File: config.mk
export PLATFORM = asap7
export DESIGN_NAME = regfile_wb_arbiter_flat
export DESIGN_NICKNAME = d
export VERILOG_FILES = /design/src/rtl/regfile_wb_arbiter_if.sv /design/src/rtl/regfile_wb_arbiter.sv /design/src/flat_wrapper.sv
export SDC_FILE = /design/constraint.sdc
export NUM_CORES = 1
export LEC_CHECK = 0
export ABC_AREA = 1
export BUFFER_PORTS_ARGS = -buffer_cell BUFx4_ASAP7_75t_R
export CAP_MARGIN = 40
export CORE_ASPECT_RATIO = 1.1
export CORE_UTILIZATION = 48
export CORNER = WC
export DETAILED_ROUTE_END_ITERATION = 6
export HOLD_SLACK_MARGIN = 15.0
export PLACE_DENSITY_LB_ADDON = 0.3
export SLEW_MARGIN = 20
export SYNTH_ARGS = -nofsm -noshare
export SYNTH_HDL_FRONTEND = slang
export SYNTH_SLANG_ARGS = --single-unit
File: constraint.sdc
# times in ps, capacitances in fF
create_clock -name clk -period 435 [get_ports clk]
set_clock_uncertainty 15 [all_clocks]
set_input_delay 43.5 -clock clk [delete_from_list [all_inputs] [get_ports clk]]
set_output_delay 43.5 -clock clk [all_outputs]
set_load 1 [all_outputs]
File: src/rtl/regfile_wb_arbiter_if.sv
// Writeback request/grant bundle between the execute/load units, the arbiter and register_file.
// The arbiter uses the slave side; requesters and status consumers use the master side.
interface regfile_wb_arbiter_if #(
    parameter int DATA_WIDTH = 32,
    parameter int ADDR_WIDTH = 5,
    parameter int CNT_WIDTH  = 16
);
    logic                  stall;
    logic                  alu_valid;
    logic                  alu_ready;
    logic [ADDR_WIDTH-1:0] alu_addr;
    logic [DATA_WIDTH-1:0] alu_data;
    logic                  lsu_valid;
    logic                  lsu_ready;
    logic [ADDR_WIDTH-1:0] lsu_addr;
    logic [DATA_WIDTH-1:0] lsu_data;
    logic                  write_enable;
    logic [ADDR_WIDTH-1:0] write_addr;
    logic [DATA_WIDTH-1:0] write_data;
    logic                  init_done;
    logic [CNT_WIDTH-1:0]  conflict_cnt;

    modport master (
        output stall, alu_valid, alu_addr, alu_data, lsu_valid, lsu_addr, lsu_data,
        input  alu_ready, lsu_ready, write_enable, write_addr, write_data,
               init_done, conflict_cnt
    );

    modport slave (
        input  stall, alu_valid, alu_addr, alu_data, lsu_valid, lsu_addr, lsu_data,
        output alu_ready, lsu_ready, write_enable, write_addr, write_data,
               init_done, conflict_cnt
    );
endinterface

File: src/rtl/regfile_wb_arbiter.sv
// Sole owner of the register_file write port: writes sp/gp after reset, then
// round-robin arbitrates ALU and LSU writebacks onto one registered write port.
module regfile_wb_arbiter #(
    parameter int                    DATA_WIDTH = 32,
    parameter int                    ADDR_WIDTH = 5,
    parameter logic [DATA_WIDTH-1:0] SP_INIT    = 32'h0000_1000,
    parameter logic [DATA_WIDTH-1:0] GP_INIT    = 32'h0000_0800,
    parameter int                    CNT_WIDTH  = 16
) (
    input  logic                 clk,
    input  logic                 rst,
    regfile_wb_arbiter_if.slave  wb_if
);

    typedef enum logic [1:0] {
        INIT_SP,
        INIT_GP,
        RUN
    } state_e;

    state_e                state_q, state_d;
    logic                  we_q, we_d;
    logic [ADDR_WIDTH-1:0] waddr_q, waddr_d;
    logic [DATA_WIDTH-1:0] wdata_q, wdata_d;
    logic                  init_done_q, init_done_d;
    logic [CNT_WIDTH-1:0]  cnt_q, cnt_d;
    logic                  rr_q, rr_d;
    logic                  canGrant;
    logic                  aluGrant;
    logic                  lsuGrant;
    logic                  conflict;

    always_ff @(posedge clk) begin
        if (!rst) begin
            state_q     <= INIT_SP;
            we_q        <= 1'b0;
            waddr_q     <= '0;
            wdata_q     <= '0;
            init_done_q <= 1'b0;
            cnt_q       <= '0;
            rr_q        <= 1'b0;
        end else begin
            state_q     <= state_d;
            we_q        <= we_d;
            waddr_q     <= waddr_d;
            wdata_q     <= wdata_d;
            init_done_q <= init_done_d;
            cnt_q       <= cnt_d;
            rr_q        <= rr_d;
        end
    end

    // rr_q names the requester that wins a tie: 0 = ALU, 1 = LSU.
    always_comb begin
        canGrant = (state_q == RUN) && !wb_if.stall;
        aluGrant = canGrant && wb_if.alu_valid && (!wb_if.lsu_valid || !rr_q);
        lsuGrant = canGrant && wb_if.lsu_valid && (!wb_if.alu_valid || rr_q);
        conflict = (wb_if.alu_valid && !aluGrant) || (wb_if.lsu_valid && !lsuGrant);

        state_d     = state_q;
        we_d        = 1'b0;
        waddr_d     = waddr_q;
        wdata_d     = wdata_q;
        init_done_d = init_done_q;
        cnt_d       = cnt_q;
        rr_d        = rr_q;

        unique case (state_q)
            INIT_SP: begin
                we_d    = 1'b1;
                waddr_d = ADDR_WIDTH'(2);
                wdata_d = SP_INIT;
                state_d = INIT_GP;
            end
            INIT_GP: begin
                we_d        = 1'b1;
                waddr_d     = ADDR_WIDTH'(3);
                wdata_d     = GP_INIT;
                state_d     = RUN;
                init_done_d = 1'b1;
            end
            RUN: begin
                if (aluGrant) begin
                    we_d    = (wb_if.alu_addr != '0);
                    waddr_d = wb_if.alu_addr;
                    wdata_d = wb_if.alu_data;
                    rr_d    = 1'b1;
                end else if (lsuGrant) begin
                    we_d    = (wb_if.lsu_addr != '0);
                    waddr_d = wb_if.lsu_addr;
                    wdata_d = wb_if.lsu_data;
                    rr_d    = 1'b0;
                end
                if (conflict && (cnt_q != {CNT_WIDTH{1'b1}})) begin
                    cnt_d = cnt_q + {{(CNT_WIDTH-1){1'b0}}, 1'b1};
                end
            end
            default: begin
                state_d = INIT_SP;
            end
        endcase
    end

    assign wb_if.alu_ready    = aluGrant;
    assign wb_if.lsu_ready    = lsuGrant;
    assign wb_if.write_enable = we_q;
    assign wb_if.write_addr   = waddr_q;
    assign wb_if.write_data   = wdata_q;
    assign wb_if.init_done    = init_done_q;
    assign wb_if.conflict_cnt = cnt_q;

endmodule

File: src/flat_wrapper.sv
// flat-port wrapper written by rule: the top's interface ports become plain ports
module regfile_wb_arbiter_flat 
#(
    parameter int                    DATA_WIDTH = 32,
    parameter int                    ADDR_WIDTH = 5,
    parameter logic [DATA_WIDTH-1:0] SP_INIT    = 32'h0000_1000,
    parameter logic [DATA_WIDTH-1:0] GP_INIT    = 32'h0000_0800,
    parameter int                    CNT_WIDTH  = 16
)
  (clk, rst, wb_if_stall, wb_if_alu_valid, wb_if_alu_addr, wb_if_alu_data, wb_if_lsu_valid, wb_if_lsu_addr, wb_if_lsu_data, wb_if_alu_ready, wb_if_lsu_ready, wb_if_write_enable, wb_if_write_addr, wb_if_write_data, wb_if_init_done, wb_if_conflict_cnt);
  regfile_wb_arbiter_if #(.DATA_WIDTH(DATA_WIDTH), .ADDR_WIDTH(ADDR_WIDTH), .CNT_WIDTH(CNT_WIDTH)) wb_if_i ();
  input  logic clk;
  input  logic rst;
  input wire logic [$bits(wb_if_i.stall)-1:0] wb_if_stall;
  input wire logic [$bits(wb_if_i.alu_valid)-1:0] wb_if_alu_valid;
  input wire logic [$bits(wb_if_i.alu_addr)-1:0] wb_if_alu_addr;
  input wire logic [$bits(wb_if_i.alu_data)-1:0] wb_if_alu_data;
  input wire logic [$bits(wb_if_i.lsu_valid)-1:0] wb_if_lsu_valid;
  input wire logic [$bits(wb_if_i.lsu_addr)-1:0] wb_if_lsu_addr;
  input wire logic [$bits(wb_if_i.lsu_data)-1:0] wb_if_lsu_data;
  output wire logic [$bits(wb_if_i.alu_ready)-1:0] wb_if_alu_ready;
  output wire logic [$bits(wb_if_i.lsu_ready)-1:0] wb_if_lsu_ready;
  output wire logic [$bits(wb_if_i.write_enable)-1:0] wb_if_write_enable;
  output wire logic [$bits(wb_if_i.write_addr)-1:0] wb_if_write_addr;
  output wire logic [$bits(wb_if_i.write_data)-1:0] wb_if_write_data;
  output wire logic [$bits(wb_if_i.init_done)-1:0] wb_if_init_done;
  output wire logic [$bits(wb_if_i.conflict_cnt)-1:0] wb_if_conflict_cnt;
  assign wb_if_i.stall = wb_if_stall;
  assign wb_if_i.alu_valid = wb_if_alu_valid;
  assign wb_if_i.alu_addr = wb_if_alu_addr;
  assign wb_if_i.alu_data = wb_if_alu_data;
  assign wb_if_i.lsu_valid = wb_if_lsu_valid;
  assign wb_if_i.lsu_addr = wb_if_lsu_addr;
  assign wb_if_i.lsu_data = wb_if_lsu_data;
  assign wb_if_alu_ready = wb_if_i.alu_ready;
  assign wb_if_lsu_ready = wb_if_i.lsu_ready;
  assign wb_if_write_enable = wb_if_i.write_enable;
  assign wb_if_write_addr = wb_if_i.write_addr;
  assign wb_if_write_data = wb_if_i.write_data;
  assign wb_if_init_done = wb_if_i.init_done;
  assign wb_if_conflict_cnt = wb_if_i.conflict_cnt;
  regfile_wb_arbiter #(.DATA_WIDTH(DATA_WIDTH), .ADDR_WIDTH(ADDR_WIDTH), .SP_INIT(SP_INIT), .GP_INIT(GP_INIT), .CNT_WIDTH(CNT_WIDTH)) u_core (.clk(clk), .rst(rst), .wb_if(wb_if_i));
endmodule
==> out/qor.yml, run 1 <==
status: "complete, no violations"
crit_type: "register to primary output"
grt_max_degree: 67
power.total_mw: 0.359
ff2ff_setup_slack_ps: 9
io-pin-count: 136
highest_layer: "M5"
antenna-diode-count: 0
min_from: "wb_if_lsu_data[4]"
routed_wl_mm: 1.24
r2r_cells: 9
cpPeakStageDelay_ps: 91
leakage_nw: 1130
clkSlewWorstSetupHoldPaths_ps: 30
slew_violations: 0
m4WireLength_um: 141
grt-ovfl-total: 0
track_usage: 0.0964
synth_comb_area_leader: "compound AO/OA/AOI/OAI gates"
netlist_area_um2: 54.9
switching_power_mw: 0.0987
cpMaxStageDelayCell: "DFFHQNx1"
syn_avg_cell_area_um2: 0.119
power_density_mw_per_mm2: 4600
clkSinkCount: 58
cts_root_buf: "BUFx4"
timing.hold.ws_ps: 16.3
crit_required_ps: 377
hold_depth: 4
final-seq-area_um2: 16.9
crit_path_max_fanout: 9
synth_compound_area_frac: 0.282
dieArea_um2: 161
htree_levels: 3
die_h_um: 13.2
routed-via-count: 4610
crit_path_frequent_cell: "NAND2x2"
tightest_slew_ps: 151
clkLatencyLatePin_ps: 88
hpwl_um: 894
startpoint_type: "register"
finish.net_count: 758
cts_tree: "built"
via_per_inst: 6.03
syn_inst: 463
synthSimpleGateAreaFrac: 0.274
grt_pass1_wl_mm: 2.07
cts_buffers: 9
core_area_um2: 112
internal_power_mw: 0.259
final_hold_viol_count: 0
first_global_vias: 4687
final_layout_size_suffix_gt1_frac: 0.435
synthAdderAreaFrac: 0
sw_frac_of_total: 0.275
layout_min_cycle_time_ps: 428
ant_nets: 0
crit_buf_inv: 3
hp-class: "primary input to register"
synth-seq-cells: 58
wl_m2_um: 394
cp-end-kind: "primary output"
pwr-share-clk: 0.295
worstReg2RegStart: "u_core.rr_q"
worstPathCellList: "INVx2 -> NAND2x2 -> NAND2x2 -> NOR2x2 -> BUFx6f -> BUFx4"
wl_m3_um: 626
num_rows: 41
drv_cap: 0
drc_errors: 0
synth_xor_xnor_area_share: 0.0175
arrival_ps: 369
timing.rr.end: "u_core.wb_if.write_data[14]"
synth_cell_type_count: 31
start_util: 0.488
die_x_um: 12.2
multi_input_area_um2: 31.6
syn-num-nets: 542
setup_viol: 0
port_buffers: 135
clock.fmax_mhz: 2340
area_growth_pct: 42.3
fillers: 548
wire_per_inst_um: 1.62
rsz0062_at_grt: "yes"
ir_worst_vdd_uv: 2280
max_slew_margin: 0.528
ys_seq_area_frac: 0.308
seqPwrFrac: 0.402
clk_path_buf_depth: 2
finalCritPeriodShare: 0.983
drtIter0Drc: 130
power_frac_comb: 0.302
cp_top_family: "buffers and inverters"
worst_hold_path.endpoint: "u_core.wb_if.write_data[4]"
gp_congestion: 0.545
drtPass1Iterations: 4
ys_warn_count: 1
==> worst max-delay path by stage <==
stage,from,endpoint,depth (start not counted),slack (ps)
after global routing,u_core.rr_q,wb_if_alu_ready,6,-5
after CTS,u_core.rr_q,u_core.wb_if.write_addr[0],8,2
after floorplan,u_core.wb_if.conflict_cnt[0],u_core.wb_if.conflict_cnt[0],8,4
after global placement,u_core.state_q[0],u_core.wb_if.write_data[23],6,14
final,u_core.rr_q,wb_if_alu_ready,6,7
after detailed placement,u_core.state_q[0],u_core.wb_if.write_data[17],6,6
==> power by group through the flow <==
stage | clock, mW | combinational (mW) | sequential [mW]
CTS | 0.107 | 0.106 | 0.144
detailed placement | 0 | 0.0955 | 0.149
floorplan | 0 | 0.0587 | 0.149
global placement | 0 | 0.0948 | 0.149
finish | 0.106 | 0.109 | 0.144
global route | 0.111 | 0.114 | 0.145
==> what timing repair did <==
item                       CTS  global route
resized for setup            4            16
pin swaps                    2             1
setup endpoints to repair    1            43
hold endpoints to repair    45             1
hold buffers                73             1
setup buffers                3             2
==> layout by cell type (no fill, tap or decap), drive strengths merged <==
| cell type | instances |
|---|---|
| NAND2 | 71 |
| OAI21 | 16 |
| AOI22 | 1 |
| OA21 | 4 |
| NAND3 | 6 |
| AND2 | 4 |
| INV | 76 |
| OR2 | 1 |
| BUF | 246 |
| AOI21 | 61 |
| DFFHQN | 58 |
| XOR2 | 6 |
| NOR3 | 3 |
| AO21 | 68 |
| NOR2 | 54 |
| AND3 | 3 |
| OR5 | 2 |
| OR3 | 3 |
==> worst min-delay path, stage by stage <==
cell     delay, ps
BUFx4           34
NAND2x1         17
AO21x1          31
AOI21x1         14
==> cell type report <==
type	instances	area share
Clock buffer	15	0.0241
Multi-Input combinational cell	303	0.404
Timing Repair Buffer	231	0.275
Inverter	76	0.0498
Tap cell	82	0.0306
Sequential cell	58	0.217
==> cell families (layout without fill, tap and decap cells) <==
family | after synthesis | in the layout
AOI/OAI and AO/OA | 150 | 150
xor gates and xnor gates | 6 | 6
buffers and inverters | 102 | 322
DFF | 58 | 58
and+or+nand+nor | 147 | 147
==> registers in the layout (all words and copies together) (netlist names) <==
register	cells
u_core.rr_q	1
u_core.state_q	2
u_core.wb_if.conflict_cnt	16
u_core.wb_if.init_done	1
u_core.wb_if.write_addr	5
u_core.wb_if.write_data	32
u_core.wb_if.write_enable	1
==> through the flow <==
step / instances / setup slack (ps) / instance area [um^2] / utilization / TNS, ps
CTS: 762 / 2.14 / 77.4 / 0.689 / 0
detailed placement: 671 / 5.72 / 69.8 / 0.621 / 0
global placement: 671 / 14.4 / 69.8 / 0.621 / 0
global route: 765 / -5.47 / 78.1 / 0.695 / -14.0
floorplan: 463 / 4.06 / 54.9 / - / 0
finish: 765 / 7.46 / 78.1 / 0.695 / 0
==> synthesized netlist by cell type (all sizes together) <==
master   n  share of area
OR3      3         0.0048
NAND3    6          0.022
BUF     26          0.050
OAI21   16          0.034
NOR2    54          0.091
AO21    68           0.11
NOR3     3          0.011
AND3     3         0.0048
AOI21   61           0.13
INV     76          0.069
XOR2     6          0.018
OR5      2         0.0042
OR2      1         0.0016
AOI22    1         0.0027
OA21     4         0.0074
NAND2   71           0.13
AND2     4         0.0064
DFFHQN  58           0.31
==> routing by layer <==
metal | vias to the layer above | global-route usage
M1 | 1890 | -
M2 | 2351 | 0.182
M3 | 284 | 0.198
M4 | 85 | 0.0515
M5 | 0 | 0.0405
M6 | 0 | 0
M7 | - | 0
No activity file was read; power rests on OpenSTA's default activity.
==> run 2: changes to the inputs <==
--- a/config.mk
+++ b/config.mk
@@ -12,6 +12,7 @@
 export CORE_UTILIZATION = 48
 export CORNER = WC
 export DETAILED_ROUTE_END_ITERATION = 6
+export GPL_TIMING_DRIVEN = 0
 export HOLD_SLACK_MARGIN = 15.0
 export PLACE_DENSITY_LB_ADDON = 0.3
 export SLEW_MARGIN = 20
==> run 2 against run 1 <==
Effect of this change:
- critical path depth increased by 2
- critical path type is now register to register
- non-clock buffer count up 21
- critical endpoint is now u_core.wb_if.conflict_cnt[3]
- power up 6.2%
- worst hold slack improved by 10 ps
==> out/qor.yml, run 2 (same netlist as run 1, synthesis figures left out) <==
drv_cap: 0  # unchanged
via_per_inst: 5.83  # was 6.03
htree_levels: 3  # unchanged
final_layout_size_suffix_gt1_frac: 0.450  # was 0.435
arrival_ps: 474  # was 369 ps
num_rows: 41  # unchanged
cts_tree: "built"  # unchanged
final_hold_viol_count: 0  # unchanged
hpwl_um: 984  # was 894 um
hp-class: "primary input to register"  # unchanged
ant_nets: 0  # unchanged
pwr-share-clk: 0.332  # was 0.295
busiest_layer: "M3"  # unchanged
grtUsagem3: 0.217  # was 0.198
grt-ovfl-total: 0  # unchanged
die_x_um: 12.2  # unchanged
largest_reg_flops: 32  # unchanged
ir_worst_vdd_uv: 2340  # was 2280 uV
slew_violations: 0  # unchanged
finish.net_count: 779  # was 758
seqPwrFrac: 0.379  # was 0.402
m4_usage: 0.0545  # was 0.0515
timing.rr.end: "u_core.wb_if.conflict_cnt[3]"  # was u_core.wb_if.write_data[14]
crit_required_ps: 488  # was 377 ps
ff2ff_setup_slack_ps: 14  # was 9 ps
pre_cts_slack_ps: -38.5  # was 5.72 ps
clock.fmax_mhz: 2380  # was 2340 MHz
core_area_um2: 112  # unchanged
cts_buffers: 9  # unchanged
grt_max_degree: 11  # was 67
layout_min_cycle_time_ps: 421  # was 428 ps
start_util: 0.488  # unchanged
track_usage: 0.101  # was 0.0964
switching_power_mw: 0.103  # was 0.0987 mW
worstReg2RegStart: "u_core.wb_if.conflict_cnt[0]"  # was u_core.rr_q
endpoint: "u_core.wb_if.conflict_cnt[3]"  # was wb_if_alu_ready
first_global_vias: 4817  # was 4687
sw_frac_of_total: 0.269  # was 0.275
die_h_um: 13.2  # unchanged
power.total_mw: 0.381  # was 0.359 mW
setup_viol: 0  # unchanged
antenna-diode-count: 0  # unchanged
timing.hold.ws_ps: 26.4  # was 16.3 ps
grt_pass1_wl_mm: 2.14  # was 2.07 mm
clkSlewWorstSetupHoldPaths_ps: 32  # was 30 ps
dieArea_um2: 161  # unchanged
clkSinkCount: 58  # unchanged
clkLatencyLatePin_ps: 89  # was 88 ps
dp.cells: 679  # was 671
wire_per_inst_um: 1.65  # was 1.62 um
cts_root_buf: "BUFx4"  # unchanged
drtPass1Iterations: 3  # was 4
status: "complete, no violations"  # unchanged
layout_common_cells: "BUFx4 (143), BUFx2 (101), AO21x1 (68)"  # was BUFx4 (144), BUFx2 (88), AO21x1 (68)
tightest_slew_ps: 106  # was 151 ps
power_frac_comb: 0.289  # was 0.302
instances_no_fill: 787  # was 765
routed-via-count: 4591  # was 4610
routed_wl_mm: 1.30  # was 1.24 mm
use_m2: 0.183  # was 0.182
gp_congestion: 0.536  # was 0.545
crit_type: "register to register"  # was register to primary output
internal_power_mw: 0.278  # was 0.259 mW
port_buffers: 134  # was 135
fillers: 578  # was 548
layout_setup_ws_ps: 14.0  # was 7.46 ps
finalCritPeriodShare: 0.968  # was 0.983
crit_start: "u_core.wb_if.conflict_cnt[0]"  # was u_core.rr_q
area_growth_pct: 45.9  # was 42.3%
startpoint_type: "register"  # unchanged
crit_path_max_fanout: 5  # was 9
drtIter0Drc: 70  # was 130
leakage_nw: 1160  # was 1130 nW
r2r_cells: 8  # was 9
mostFrequentLayoutCell: "BUFx4"  # unchanged
io-pin-count: 136  # unchanged
clk_path_buf_depth: 2  # unchanged
max_slew_margin: 0.668  # was 0.528
cp-end-kind: "register"  # was primary output
power_density_mw_per_mm2: 4760  # was 4600 mW/mm^2
drc_errors: 0  # unchanged
## run 2: how the worst min path moves through the flow
stage,start,end,slack [ps],depth (start not counted)
5_1_grt,wb_if_alu_data[23],u_core.wb_if.write_data[23],23,5
3_5_place_dp,u_core.wb_if.conflict_cnt[15],u_core.wb_if.conflict_cnt[15],70,1
6_report,wb_if_alu_data[24],u_core.wb_if.write_data[24],26,5
3_3_place_gp,u_core.wb_if.conflict_cnt[15],u_core.wb_if.conflict_cnt[15],64,1
4_1_cts,wb_if_alu_data[23],u_core.wb_if.write_data[23],25,5
2_1_floorplan,wb_if_alu_data[12],u_core.wb_if.write_data[12],40,2
## run 2: repair_timing
item,4_1_cts,5_1_grt
setup buffers,8,7
setup endpoints to repair,43,29
gates resized for setup,2,2
hold buffers,77,0
hold endpoints to repair,45,0
pin swaps,3,0
## run 2: power groups by stage
| stage | sequential [mW] | combinational, mW | clock, mW |
|---|---|---|---|
| 2_1_floorplan | 0.149 | 0.0587 | 0 |
| 3_3_place_gp | 0.150 | 0.0965 | 0 |
| 3_5_place_dp | 0.150 | 0.0972 | 0 |
| 4_1_cts | 0.145 | 0.110 | 0.127 |
| 5_1_grt | 0.145 | 0.116 | 0.132 |
| 6_report | 0.145 | 0.110 | 0.126 |
## run 2: stage by stage
stage               utilization  TNS, ps  cell area [um^2]
finish                    0.713        0              80.1
global route              0.713    -6.10              80.1
CTS                       0.708        0              79.5
detailed placement        0.631     -644              71.0
global placement          0.631     -477              71.0
floorplan                     -        0              54.9
## run 2: final cells by class
class	count	area, um^2	share of cell area
multi-input combinational	303	31.5	0.393
timing repair buffer	226	20.4	0.255
sequential	58	16.9	0.211
inverter	76	3.78	0.0472
buffer	26	2.78	0.0348
tap	82	2.39	0.0299
clock buffer	15	2.25	0.0280
clock inverter	1	0.0729	0.000910
## run 2: per-layer routing
layer | share of wire | vias up | routed length, um
M1 | - | 1933 | -
M2 | 0.32 | 2350 | 414
M3 | 0.51 | 229 | 665
M4 | 0.11 | 79 | 145
M5 | 0.055 | 0 | 72
M6 | 0 | 0 | 0
M7 | 0 | - | 0
## run 2: worst max-delay path: stages, from the launching register on
cell and delay, ps:
DFFHQNx2 119, NOR3x2 36, NAND2x2 33, NOR2x2 41
NAND2x2 28, OAI21x1 37, BUFx3 48, OAI21x1 19
NOR2x1 20
